===== src/rtl/mem_stage_lsu.sv =====
// EX/MEM pipeline register with a data-memory load/store handshake.
// Handles byte/halfword lanes, load sign/zero extension, misalignment
// suppression and a bounded wait for dmem_ack.
module mem_stage_lsu #(
  parameter int unsigned TIMEOUT = 16
) (
  input  logic        clk,
  input  logic        rst_n,
  input  logic        flush_mem,
  input  logic        valid_ex,
  input  logic [31:0] ALUResult_ex,
  input  logic [31:0] MemWriteData_ex,
  input  logic        MemRead_ex,
  input  logic        MemWrite_ex,
  input  logic [2:0]  funct3_ex,
  input  logic [4:0]  rdAddr_ex,
  input  logic        RegWrite_ex,
  input  logic        MemtoReg_ex,
  output logic        valid_mem,
  output logic [31:0] ALUResult_mem,
  output logic [4:0]  rdAddr_mem,
  output logic        RegWrite_mem,
  output logic        MemtoReg_mem,
  output logic [31:0] MemReadData_mem,
  output logic        misalign_mem,
  output logic        bus_err_mem,
  output logic        stall_mem,
  output logic        dmem_req,
  output logic        dmem_we,
  output logic [31:0] dmem_addr,
  output logic [31:0] dmem_wdata,
  output logic [3:0]  dmem_be,
  input  logic [31:0] dmem_rdata,
  input  logic        dmem_ack
);

  localparam int unsigned CW = ($clog2(TIMEOUT) > 0) ? $clog2(TIMEOUT) : 1;

  typedef enum logic [1:0] {
    IDLE = 2'd0,
    BUSY = 2'd1,
    DONE = 2'd2
  } state_t;

  state_t          state, state_next;
  logic [CW-1:0]   cnt, cnt_next;

  logic [31:0]     wdata_r;
  logic [31:0]     rdata_r;
  logic [2:0]      funct3_r;
  logic            memread_r;
  logic            memwrite_r;
  logic            regwrite_r;

  logic            take_ex;
  logic            memop_ex;
  logic            misalign_ex;
  logic            start_ex;
  logic            timeout_hit;

  // funct3[1:0]: 00 byte, 01 half, anything else word; funct3[2] selects zero-extend
  always_comb begin
    take_ex     = valid_ex && !flush_mem;
    memop_ex    = take_ex && (MemRead_ex || MemWrite_ex);
    misalign_ex = 1'b0;
    if (funct3_ex[1:0] == 2'b01)
      misalign_ex = ALUResult_ex[0];
    else if (funct3_ex[1:0] != 2'b00)
      misalign_ex = (ALUResult_ex[1:0] != 2'b00);
    misalign_ex = misalign_ex && memop_ex;
    start_ex    = memop_ex && !misalign_ex;
  end

  assign stall_mem   = (state == BUSY);
  assign timeout_hit = (cnt == CW'(TIMEOUT - 1));

  // FSM state and timeout counter registers
  always_ff @(posedge clk or negedge rst_n) begin
    if (!rst_n) begin
      state <= IDLE;
      cnt   <= '0;
    end else begin
      state <= state_next;
      cnt   <= cnt_next;
    end
  end

  // Next-state logic: IDLE and DONE both behave as capture edges
  always_comb begin
    state_next = state;
    cnt_next   = '0;
    case (state)
      BUSY: begin
        if (dmem_ack || timeout_hit)
          state_next = DONE;
        else
          cnt_next = cnt + CW'(1);
      end
      default: state_next = start_ex ? BUSY : IDLE;
    endcase
  end

  // Pipeline register: captures EX on non-stalled edges, latches read data in BUSY
  always_ff @(posedge clk or negedge rst_n) begin
    if (!rst_n) begin
      valid_mem     <= 1'b0;
      ALUResult_mem <= '0;
      wdata_r       <= '0;
      rdAddr_mem    <= '0;
      regwrite_r    <= 1'b0;
      MemtoReg_mem  <= 1'b0;
      memread_r     <= 1'b0;
      memwrite_r    <= 1'b0;
      funct3_r      <= '0;
      misalign_mem  <= 1'b0;
      bus_err_mem   <= 1'b0;
      rdata_r       <= '0;
    end else if (!stall_mem) begin
      valid_mem     <= take_ex;
      ALUResult_mem <= ALUResult_ex;
      wdata_r       <= MemWriteData_ex;
      rdAddr_mem    <= rdAddr_ex;
      regwrite_r    <= take_ex && RegWrite_ex;
      MemtoReg_mem  <= MemtoReg_ex;
      memread_r     <= take_ex && MemRead_ex;
      memwrite_r    <= take_ex && MemWrite_ex;
      funct3_r      <= funct3_ex;
      misalign_mem  <= misalign_ex;
      bus_err_mem   <= 1'b0;
      rdata_r       <= '0;
    end else if (dmem_ack) begin
      rdata_r <= dmem_rdata;
    end else if (timeout_hit) begin
      bus_err_mem <= 1'b1;
      rdata_r     <= '0;
    end
  end

  assign RegWrite_mem = regwrite_r && !misalign_mem && !bus_err_mem;

  // Bus drive: lane replication and byte enables from the held address
  always_comb begin
    dmem_req   = stall_mem;
    dmem_we    = memwrite_r;
    dmem_addr  = {ALUResult_mem[31:2], 2'b00};
    dmem_wdata = wdata_r;
    dmem_be    = 4'b1111;
    if (memwrite_r) begin
      case (funct3_r[1:0])
        2'b00: begin
          dmem_wdata = {4{wdata_r[7:0]}};
          dmem_be    = 4'b0001 << ALUResult_mem[1:0];
        end
        2'b01: begin
          dmem_wdata = {2{wdata_r[15:0]}};
          dmem_be    = ALUResult_mem[1] ? 4'b1100 : 4'b0011;
        end
        default: ;
      endcase
    end
  end

  // Load extraction from the latched word; zero outside DONE
  always_comb begin
    logic [7:0]  b;
    logic [15:0] h;
    b = 8'h00;
    case (ALUResult_mem[1:0])
      2'b00:   b = rdata_r[7:0];
      2'b01:   b = rdata_r[15:8];
      2'b10:   b = rdata_r[23:16];
      default: b = rdata_r[31:24];
    endcase
    h = ALUResult_mem[1] ? rdata_r[31:16] : rdata_r[15:0];
    MemReadData_mem = '0;
    if (state == DONE && memread_r) begin
      case (funct3_r[1:0])
        2'b00:   MemReadData_mem = funct3_r[2] ? {24'h0, b} : {{24{b[7]}}, b};
        2'b01:   MemReadData_mem = funct3_r[2] ? {16'h0, h} : {{16{h[15]}}, h};
        default: MemReadData_mem = rdata_r;
      endcase
    end
  end

endmodule


===== config.mk =====
export PLATFORM = asap7
export DESIGN_NAME = mem_stage_lsu
export DESIGN_NICKNAME = d
export VERILOG_FILES = /design/src/rtl/mem_stage_lsu.sv
export SDC_FILE = /design/constraint.sdc
export NUM_CORES = 1
export LEC_CHECK = 0
export ABC_AREA = 0
export BUFFER_PORTS_ARGS = -buffer_cell BUFx2_ASAP7_75t_R
export CAP_MARGIN = 10
export CORE_MARGIN = 1
export CORE_UTILIZATION = 45
export CORNER = TC
export CTS_CLUSTER_DIAMETER = 20
export DETAILED_ROUTE_END_ITERATION = 16
export PLACE_DENSITY = 0.73
export RECOVER_POWER = 25
export SYNTH_ARGS = -nofsm -noshare
export SYNTH_HDL_FRONTEND = slang
export SYNTH_SLANG_ARGS = --single-unit

===== constraint.sdc =====
# times in ps, capacitances in fF
create_clock -name clk -period 320 [get_ports clk]
set_input_delay 32 -clock clk [delete_from_list [all_inputs] [get_ports clk]]
set_output_delay 32 -clock clk [all_outputs]
set_load 2 [all_outputs]

## Word-level counts from Yosys, hierarchy flattened

Cells that the tools add are included.

- Word-level logic and storage cells: 72
- Bits of input ports: 113
- Flip-flop bits (word level): 117
- Output and inout bits: 145

- Add/sub/neg operators: 1
- Reductions and logical operators: 21
- Multiplexer cells: 24
- Shift operators: 1
- Equal/unequal tests: 11

Operator list:

| kind | count |
|---|---|
| 2-to-1 mux 32 bit | 7 |
| one-hot mux 32 bit (2 select lines) | 2 |
| one-hot mux 8 bit (3 select lines) | 1 |
| 2-to-1 mux 16 bit | 1 |
| 2-to-1 mux 4 bit | 4 |
| logical AND 1 bit | 10 |
| equality test 2 x 1 -> 1 bit (second input constant) | 4 |
| one-hot mux 4 bit (2 select lines) | 1 |
| 2-to-1 mux 1 bit | 6 |
| adder 4 x 1 -> 4 bit (second input constant) | 1 |
| equality test 2 bit (second input constant) | 2 |
| equality test 4 bit (second input constant) | 1 |
| zero test 1 bit | 4 |
| zero test 2 bit | 2 |
| 2-to-1 mux 2 bit | 2 |
| inequality test 2 x 1 -> 1 bit (second input constant) | 2 |
| nonzero test 2 bit | 2 |
| left shift 1 x 2 -> 4 bit (first input constant) | 1 |
| inequality test 3 x 1 -> 1 bit (second input constant) | 1 |
| logical OR 1 bit | 2 |
| inequality test 2 bit (second input constant) | 1 |
| AND reduction 2 bit | 1 |

## Logic depth before layout (Yosys ltp)

Gate-level depths: netlist of the first run.

- Word-level depth: 8
- Depth in mapped cells: 7
- Gate-level depth less buffers: 4

## Worst setup path after synthesis of the first run

No wires, ideal clock.

- Kind: register to output
- From: register funct3_r[0]
- To: output port dmem_wdata[14]
- Data arrival time: 226.5 ps
- Cell stages (with the launch flop): 7
- Data required time: 288.0 ps
- Path buffers: 2
- Setup slack: 61.5 ps
- Cells stage by stage: DFFASRHQNx1 > INVx2 > OR3x1 > BUFx2 > BUFx3 > NAND2x1 > OA21x2

- Cells in the longest elaborated chain, start to end: 3
- Elaborated cells between the ends (all ways): 4
- Classes of those cells: eq/ne: 1; mux: 2; reduce/logical: 1

RTL lines:

| what | RTL line | text |
|---|---|---|
| start, declared | 50 | `logic [2:0] funct3_r;` |
| start signal, assigned | 127 | `funct3_r <= funct3_ex;` |
| equality test 2 x 1 -> 1 bit / zero test 2 bit (equally long branches) | 149 | `case (funct3_r[1:0])` |
| one-hot mux 32 bit (2 select lines) (*) | 149 |  |
| 2-to-1 mux 32 bit (*) | 148 | `if (memwrite_r) begin` |
| end, declared | 31 | `output logic [31:0] dmem_wdata,` |

Every way passes the cells marked *; elsewhere a longest branch is shown, timed or not.

## Final worst setup path of the first run

- From: register funct3_r[0]
- To: output port MemReadData_mem[22]

- Cells in the longest elaborated chain, start to end: 3
- Elaborated cells between the ends (all ways): 4
- Classes of those cells: eq/ne: 1; mux: 2; reduce/logical: 1

RTL lines:

| what | RTL line | text |
|---|---|---|
| equality test 2 x 1 -> 1 bit / zero test 2 bit (equally long branches) | 177 | `case (funct3_r[1:0])` |
| one-hot mux 32 bit (2 select lines) (*) | 177 |  |
| 2-to-1 mux 32 bit (*) | 176 | `if (state == DONE && memread_r) begin` |
| end, declared | 24 | `output logic [31:0] MemReadData_mem,` |

Marked as above.

==> results.yml, run 1 <==
status:
  status: "finished with violations"
  violations: "negative setup slack"
setup_path:
  cpLargestDelayFamily: "flip-flops"
  critPathSlowestCell: "DFFASRHQNx1"
  reg2reg_depth: 6
  path_cells: "BUFx6f, AND4x2, AO21x2, OA21x2, BUFx3"
  crit_cells: 5
  path_class: "reg2out"
  critical_path_peak_fanout: 18
  startpoint_type: "register"
  required_ps: 288
  crit_buf_inv: 2
  worst_setup_path_end_kind: "primary output"
  crit_arrival_ps: 323
  cp_slowest_stage_delay_ps: 74
layout:
  synthToLayoutAreaGrowth_pct: 52.5
  layout.nets: 1470
  drive_above_1_share_pct: 50.5
  most-common-layout-cells: "BUFx2 (442), DFFASRHQNx1 (117), TIEHIx1 (117)"
  final_common_cell: "BUFx2"
  fin_area_sq_um: 152
  diodes: 0
min_path:
  min_path_type: "in2reg"
  hold_depth: 4
global_route:
  grt_pass1_vias: 9001
  grt_max_degree: 50
  track_usage_pct: 12.4
  grt_pass1_wl_mm: 4.53
  grt-ovfl-total: 0
yosys:
  ys_seq_area_share_pct: 44.4
  syn_area_sq_um: 99.9
  avgSynthCellArea_sq_um: 0.131
  synthTopCellsByArea: "DFFASRHQNx1 (44%), NAND2x1 (7.4%), AO21x1 (7.0%)"
  ys_ff_latch: 117
  yosysWarnings: 1
  synth_top_area_share_pct: 44.4
  synth_top_area_cell: "DFFASRHQNx1"
  netlist_instances: 764
  ys_types: 28
clock_tree:
  cts.sinks: 117
  cts_buffer_depth: 2
  cts_tree: "built"
  htree_levels: 4
  cts-root-buf: "BUFx4"
  clk_pin_slew_worst_paths_ps: 16
  cts_buffers: 17
  clk_latency_ps: 83
place:
  globalplace.congestion: 0.563
  io_buffers: 255
  dpl.hpwl_mm: 1.97
  placed_cell_area_sq_um: 122
  post-place-ws_ps: 25.8
timing:
  fmax_mhz: 2810
  setup_viol: 58
  slew-limit-headroom_pct: 33.9
  worst_pin_slew_ps: 212
  period_share_pct: 111
  timing_hold_violations_final: 0
  clock_skew_ps: 5.83
  timing.final.ws_setup_ps: -35.4
  period_needed_ps: 355
  slew_violations: 0
  rsz0062_at_grt: "true"
power_and_ir_drop:
  vdd_drop_max_v: 0.00333
  p_leak_nw: 125
  powerDensity_nw_per_um2: 8540
detailed_routing:
  vias: 9825
  avgViaCountPerCell: 6.65
  drc: 0
  ant_nets: 0
  dr.first_iter.drc_count: 319
  wl_per_cell_um: 2.05
  first_pass_iters: 4
  wl_mm: 3.02
floorplanning:
  num_io_pins: 258
  start_util_pct: 46.2
  die_h_um: 16.9
  die_width_um: 16.9
  die-area_sq_um: 286
  rows: 54
  core_sq_um: 217
flow_run:
  cap_violations: 0
-- per-stage QoR --
| step | cells | setup TNS (ps) | util (%) | total power [mW] | hold slack [ps] |
|---|---|---|---|---|---|
| finish | 1478 | -1457 | 70.4 | 1.30 | 3.16 |
| global route | 1478 | -2011 | 70.4 | 1.34 | -1.40 |
| CTS | 1451 | -1364 | 68.6 | 1.28 | 0.196 |
| detailed placement | 1169 | 0 | 56.3 | 0.724 | 49.2 |
| global placement | 1169 | 0 | 56.3 | 0.723 | 49.9 |
| floorplan | 881 | 0 | - | 0.631 | 10.8 |
-- final cells by class --
cell class | instances | area [sq um]
Fill cell | 1081 | 64.0
Timing Repair Buffer | 553 | 45.2
Multi-Input combinational cell | 459 | 45.1
Sequential cell | 117 | 44.4
Tie cell | 119 | 5.21
Inverter | 89 | 4.07
Clock buffer | 20 | 3.89
Tap cell | 108 | 3.15
Clock inverter | 12 | 1.37
Timing Repair inverter | 1 | 0.0583
-- per-layer routing --
metal,GRT usage [%],vias to the layer above,routed length [um]
M2,27.8,5116,992
M7,0,-,0
M4,3.59,196,383
M5,4.04,0,139
M1,-,3618,-
M3,25.0,895,1510
M6,0,0,0
-- logic make-up after synthesis --
group / synth area share [%]
xor+xnor: 0.160
compound gates: 24.0
simple gates: 19.7
buf+inv: 11.7
flops: 44.4
other cells: 0.0875
-- timing repair --
item | 4_1_cts | 5_1_grt
setup endpoints to repair | 59 | 61
pin swaps | 35 | 26
resized for setup | 93 | 55
gates cloned | 9 | 4
setup buffers | 16 | 8
endpoints found under the hold margin | 147 | 15
hold buffers | 225 | 15
-- cell usage after synthesis --
library cell,n
AND3x1,63
AND2x2,4
BUFx3,8
OR3x1,43
NOR2x1,13
TIELOx1,1
INVx1,84
NAND2x1,84
AND4x1,2
OA21x2,51
NAND3x1,1
OR4x1,8
TIEHIx1,1
OR2x2,3
OAI21x1,11
OA211x2,20
AOI21x1,40
DFFASRHQNx1,117
AO21x2,1
OA31x2,1
AO21x1,80
BUFx2,92
XOR2x2,1
OAI22x1,1
BUFx6f,2
INVx2,5
NAND2x2,1
AO32x1,26
-- sequential cells by signal (all words and copies together) (netlist names), 2 cells and up --
| name | cells |
|---|---|
| ALUResult_mem | 32 |
| cnt | 4 |
| funct3_r | 3 |
| rdAddr_mem | 5 |
| rdata_r | 32 |
| state | 2 |
| wdata_r | 32 |
-- worst paths after layout --
path | startpoint | endpoint | slack [ps]
setup / recovery | funct3_r[0] | MemReadData_mem[22] | -35
hold / removal | MemWriteData_ex[26] | wdata_r[26] | 3
setup reg to reg | state[1] | ALUResult_mem[30] | 76
hold reg to reg | wdata_r[12] | wdata_r[12] | 66
max in group asynchronous | rst_n | wdata_r[7] | 205
min in group asynchronous | rst_n | rdata_r[30] | 22
-- power by group --
group / internal [mW] / switching (mW)
combinational: 0.212 / 0.223
sequential: 0.363 / 0.0254
clock: 0.270 / 0.210
-- tightest hold or removal path: cells and delay by family --
family / cells / cell delay (ps)
buffers and inverters: 3 / 49
AOI/OAI and AO/OA: 1 / 20
No activity file was read; power rests on OpenSTA's default activity.
==> run 2: changes to the inputs <==
SKIP_LAST_GASP = 1   (was default)
==> results.yml, run 2 (same netlist as run 1, synthesis figures left out) <==
layout:
  diodes: 0
  fillers: 1093
  seq_area_sq_um: 44.4
  final_common_cell: "BUFx2"
  drive_above_1_share_pct: 50.6
  multiInputGateArea_sq_um: 45.1
  most-common-layout-cells: "BUFx2 (456), DFFASRHQNx1 (117), TIEHIx1 (117)"
  top_regs: "ALUResult_mem: 32 flops, rdata_r: 32 flops, wdata_r: 32 flops"
  layout.nets: 1474
  synthToLayoutAreaGrowth_pct: 52.3
timing:
  setup_viol: 58
  period_share_pct: 111
  worst_pin_slew_ps: 216
  clock_skew_ps: 6.02
  slew_violations: 0
  whs_ps: 3.14
  period_needed_ps: 356
  slew-limit-headroom_pct: 32.5
  rsz0062_at_grt: "true"
  fmax_mhz: 2810
  timing.final.ws_setup_ps: -35.9
  timing_hold_violations_final: 0
detailed_routing:
  dr.first_iter.drc_count: 315
  first_pass_iters: 4
  wl_mm: 3.01
  vias: 9881
  ant_nets: 0
  wl_per_cell_um: 2.03
  drc: 0
  avgViaCountPerCell: 6.67
setup_path:
  critical_path_peak_fanout: 8
  critPathSlowestCell: "DFFASRHQNx1"
  required_ps: 288
  reg2reg_slack_ps: 75
  r2r_end: "ALUResult_mem[30]"
  worst_setup_path_end_kind: "primary output"
  cp_slowest_stage_delay_ps: 61
  path_class: "reg2out"
  crit_arrival_ps: 324
  path_cells: "BUFx6f, AND4x1, OA211x2, AO21x2, OA21x2, BUFx3"
  crit_buf_inv: 2
  worstReg2RegStart: "state[1]"
  startpoint_type: "register"
  cpLargestDelayFamily: "compound AO/OA/AOI/OAI gates"
  reg2reg_depth: 6
clock_tree:
  htree_levels: 4
  cts-root-buf: "BUFx4"
  cts_buffers: 17
  clk_latency_ps: 83
  cts.sinks: 117
  cts_tree: "built"
  clk_pin_slew_worst_paths_ps: 16
  cts_buffer_depth: 2
floorplanning:
  core_sq_um: 217
  die_width_um: 16.9
  rows: 54
  die-area_sq_um: 286
  die_h_um: 16.9
  num_io_pins: 258
  start_util_pct: 46.2
global_route:
  grt.m4_usage_pct: 3.60
  grtUsagem2_pct: 27.8
  track_usage_pct: 12.3
  grt_pass1_vias: 8981
  grt-ovfl-total: 0
  grtUsagem3_pct: 24.7
  grt_max_degree: 50
  grt_pass1_wl_mm: 4.51
  grt_busiest_layer: "M2"
status:
  status: "finished with violations"
  violations: "negative setup slack"
place:
  dpl.hpwl_mm: 1.97
  post-place-ws_ps: 25.8
  globalplace.congestion: 0.563
  io_buffers: 255
min_path:
  holdPathEnd: "wdata_r[17]"
  holdCritStartpoint: "MemWriteData_ex[17]"
  min_path_type: "in2reg"
  hold_depth: 4
power_and_ir_drop:
  p_leak_nw: 124
  vdd_drop_max_v: 0.00329
  powerDensity_nw_per_um2: 8520
flow_run:
  cap_violations: 0
run 2: cell types whose count changed in the layout (fill, tap and decap cells not counted):
cell / previous run / this run
BUFx2: 442 / 456
BUFx6f: 56 / 50
BUFx3: 54 / 50
INVx2: 5 / 3
INVx3: 1 / 2
INVx4: 5 / 6
NAND2x1: 74 / 75
NAND2x2: 11 / 10
run 2: metrics by stage:
stage               cells  setup TNS, ps  area, sq um  power (mW)  utilization [%]
global placement     1169              0          122       0.723             56.3
global route         1482          -1958          152        1.34             70.3
CTS                  1451          -1390          148        1.28             68.4
finish               1482          -1328          152        1.30             70.3
floorplan             881              0          105       0.631                -
detailed placement   1169              0          122       0.724             56.3
run 2: routing by layer:
metal | up-vias | routed length, um | share of wire (%)
M7 | - | 0 | 0
M6 | 0 | 0 | 0
M5 | 0 | 150 | 5.0
M4 | 197 | 387 | 13
M3 | 868 | 1480 | 49
M2 | 5190 | 990 | 33
M1 | 3626 | - | -
run 2: how the worst max path moves through the flow:
stage | slack, ps | to | cells after the start | start
CTS | -34 | MemReadData_mem[12] | 6 | ALUResult_mem[1]
detailed placement | 26 | MemReadData_mem[15] | 5 | funct3_r[1]
global placement | 29 | MemReadData_mem[15] | 5 | funct3_r[1]
global route | -45 | MemReadData_mem[26] | 7 | ALUResult_mem[1]
floorplan | 61 | dmem_wdata[14] | 6 | funct3_r[0]
finish | -36 | MemReadData_mem[26] | 6 | funct3_r[0]
run 2: area by class of cell:
cell class,count,share of cell area (%)
clock buffer,20,2.56
clock inverter,12,0.900
inverter,89,2.68
multi-input combinational,459,29.6
sequential,117,29.1
tap,108,2.07
tie,119,3.42
timing repair buffer,557,29.6
timing repair inverter,1,0.0575
run 2: timing repair:
item,in CTS,in global routing
pin swaps,30,36
endpoints found under the hold margin,147,16
setup endpoints to repair,59,61
gates resized for setup,82,52
gates cloned,9,7
hold buffers,225,16
setup buffers,16,9
run 2: worst register-to-register path: cells and delay by family (launching register included):
kind | cells | stage delay (ps)
AO/OA/AOI/OAI | 1 | 17
buffers and inverters | 4 | 108
flip-flops | 1 | 60
AND/OR/NAND/NOR | 1 | 42
run 2: where the power goes:
part | leakage [nW] | total, mW | switching [mW] | internal (mW)
clock | 7.17 | 0.479 | 0.209 | 0.270
sequential | 19.4 | 0.387 | 0.0248 | 0.363
combinational | 97.5 | 0.431 | 0.222 | 0.209
total | 124 | 1.30 | 0.456 | 0.841
==> run 3: changes to the inputs <==
REMOVE_ABC_BUFFERS = 1   (was default)
==> results.yml, run 3 (same netlist as run 1, synthesis figures left out) <==
detailed_routing:
  first_pass_iters: 4
  drc: 0
  vias: 10200
  avgViaCountPerCell: 6.72
  dr.first_iter.drc_count: 315
  detail_route.wirelength.m2_um: 958
  wl_mm: 3.18
  wl_m4_um: 450
  wl_per_cell_um: 2.10
  dr_wl_m3_mm: 1.61
  ant_nets: 0
clock_tree:
  cts_buffers: 17
  cts_buffer_depth: 2
  cts_tree: "built"
  htree_levels: 4
  cts-root-buf: "BUFx4"
  cts.sinks: 117
  clk_latency_ps: 84
  clk_pin_slew_worst_paths_ps: 16
min_path:
  holdCritStartpoint: "dmem_rdata[17]"
  holdPathEnd: "rdata_r[17]"
  min_path_type: "in2reg"
  hold_depth: 5
power_and_ir_drop:
  power_mw: 1.32
  vdd_drop_max_v: 0.00397
  powerDensity_nw_per_um2: 8570
  p_leak_nw: 122
timing:
  clock_skew_ps: 5.43
  slew_violations: 0
  fmax_mhz: 2810
  timing_hold_violations_final: 0
  timing.final.ws_setup_ps: -36.5
  period_needed_ps: 356
  slew-limit-headroom_pct: 39.5
  setup_viol: 49
  rsz0062_at_grt: "true"
  worst_pin_slew_ps: 194
  period_share_pct: 111
layout:
  final_core_util_pct: 71.0
  fillers: 1035
  drive_above_1_share_pct: 51.3
  final_common_cell: "BUFx2"
  synthToLayoutAreaGrowth_pct: 53.8
  multiInputGateArea_sq_um: 44.4
  most-common-layout-cells: "BUFx2 (513), DFFASRHQNx1 (117), TIEHIx1 (117)"
  seq_area_sq_um: 44.4
  diodes: 0
  top_regs: "ALUResult_mem: 32 flops, rdata_r: 32 flops, wdata_r: 32 flops"
  layout.nets: 1504
setup_path:
  worstReg2RegStart: "state[1]"
  r2r_end: "wdata_r[9]"
  required_ps: 288
  worst_setup_path_end_kind: "primary output"
  path_class: "reg2out"
  reg2reg_slack_ps: 30
  startpoint_type: "register"
  reg2reg_depth: 6
  critical_path_peak_fanout: 7
  crit_arrival_ps: 324
floorplanning:
  die-area_sq_um: 286
  start_util_pct: 46.2
  die_h_um: 16.9
  core_sq_um: 217
  num_io_pins: 258
  die_width_um: 16.9
  rows: 54
global_route:
  grt_pass1_wl_mm: 4.62
  grt_max_degree: 99
  track_usage_pct: 12.6
  grt_pass1_vias: 9302
  grt-ovfl-total: 0
place:
  dpl.hpwl_mm: 1.88
  io_buffers: 255
  globalplace.congestion: 0.565
flow_run:
  cap_violations: 0
status:
  status: "finished with violations"
  violations: "negative setup slack"
==> run 3: cell types whose count changed in the layout (fill, tap and decap cells not counted), sizes merged <==
cell and change:
AND2 -1, BUF +32, CKINVDC +3, INV -3, OR3 -1
==> run 3: critical path: stages (launching register included) <==
cell	delay, ps
DFFASRHQNx1	67
BUFx6f	29
NAND2x2	12
OA21x2	37
BUFx3	27
AO32x1	26
OA21x2	22
BUFx3	18
==> run 3: repair_timing <==
item                                    in CTS  in global routing
hold endpoints to repair                   149                 39
resized for setup                           37                 44
gates cloned                                 3                  6
pin swaps                                   24                 26
setup buffers                               12                  7
endpoints found under the setup margin      54                 59
hold buffers                               245                 38
==> run 3: through the flow <==
step | cell area [sq um] | TNS [ps] | std cells | worst slack [ps] | hold slack, ps
floorplan | 97.4 | -30804 | 779 | -316 | 10.8
global placement | 122 | 0 | 1169 | 27.1 | 52.7
detailed placement | 122 | 0 | 1169 | 23.4 | 53.5
CTS | 149 | -1512 | 1461 | -35.9 | -29.1
global route | 154 | -1959 | 1512 | -46.8 | 0.496
finish | 154 | -1430 | 1512 | -36.5 | 2.63
==> run 3: power breakdown <==
group / total [mW] / internal, mW / switching, mW / leakage, nW
clock network: 0.489 / 0.268 / 0.221 / 7.31
registers: 0.386 / 0.362 / 0.0241 / 19.4
logic: 0.442 / 0.214 / 0.227 / 95.1
==> run 3: routing by layer <==
| layer | up-vias | track usage [%] | part of all wire, % |
|---|---|---|---|
| M7 | - | 0 | 0 |
| M6 | 0 | 0 | 0 |
| M5 | 0 | 4.22 | 5.2 |
| M4 | 200 | 5.19 | 14 |
| M3 | 975 | 25.6 | 51 |
| M2 | 5305 | 26.5 | 30 |
| M1 | 3683 | - | - |
==> run 3: layout make-up <==
cell class | instances | share of cell area (%)
timing repair buffer | 590 | 30.3
multi-input combinational | 457 | 28.9
sequential | 117 | 28.9
tie | 119 | 3.39
inverter | 89 | 2.65
clock buffer | 19 | 2.44
tap | 108 | 2.05
clock inverter | 13 | 1.45
==> run 3: how the worst max path moves through the flow <==
stage                           from                   to  slack [ps]
floorplan                   state[1]             state[1]        -316
global placement         funct3_r[1]  MemReadData_mem[15]          27
detailed placement  ALUResult_mem[1]   MemReadData_mem[1]          23
CTS                      funct3_r[1]       dmem_wdata[11]         -36
global route             funct3_r[1]  MemReadData_mem[16]         -47
finish              ALUResult_mem[1]  MemReadData_mem[29]         -36
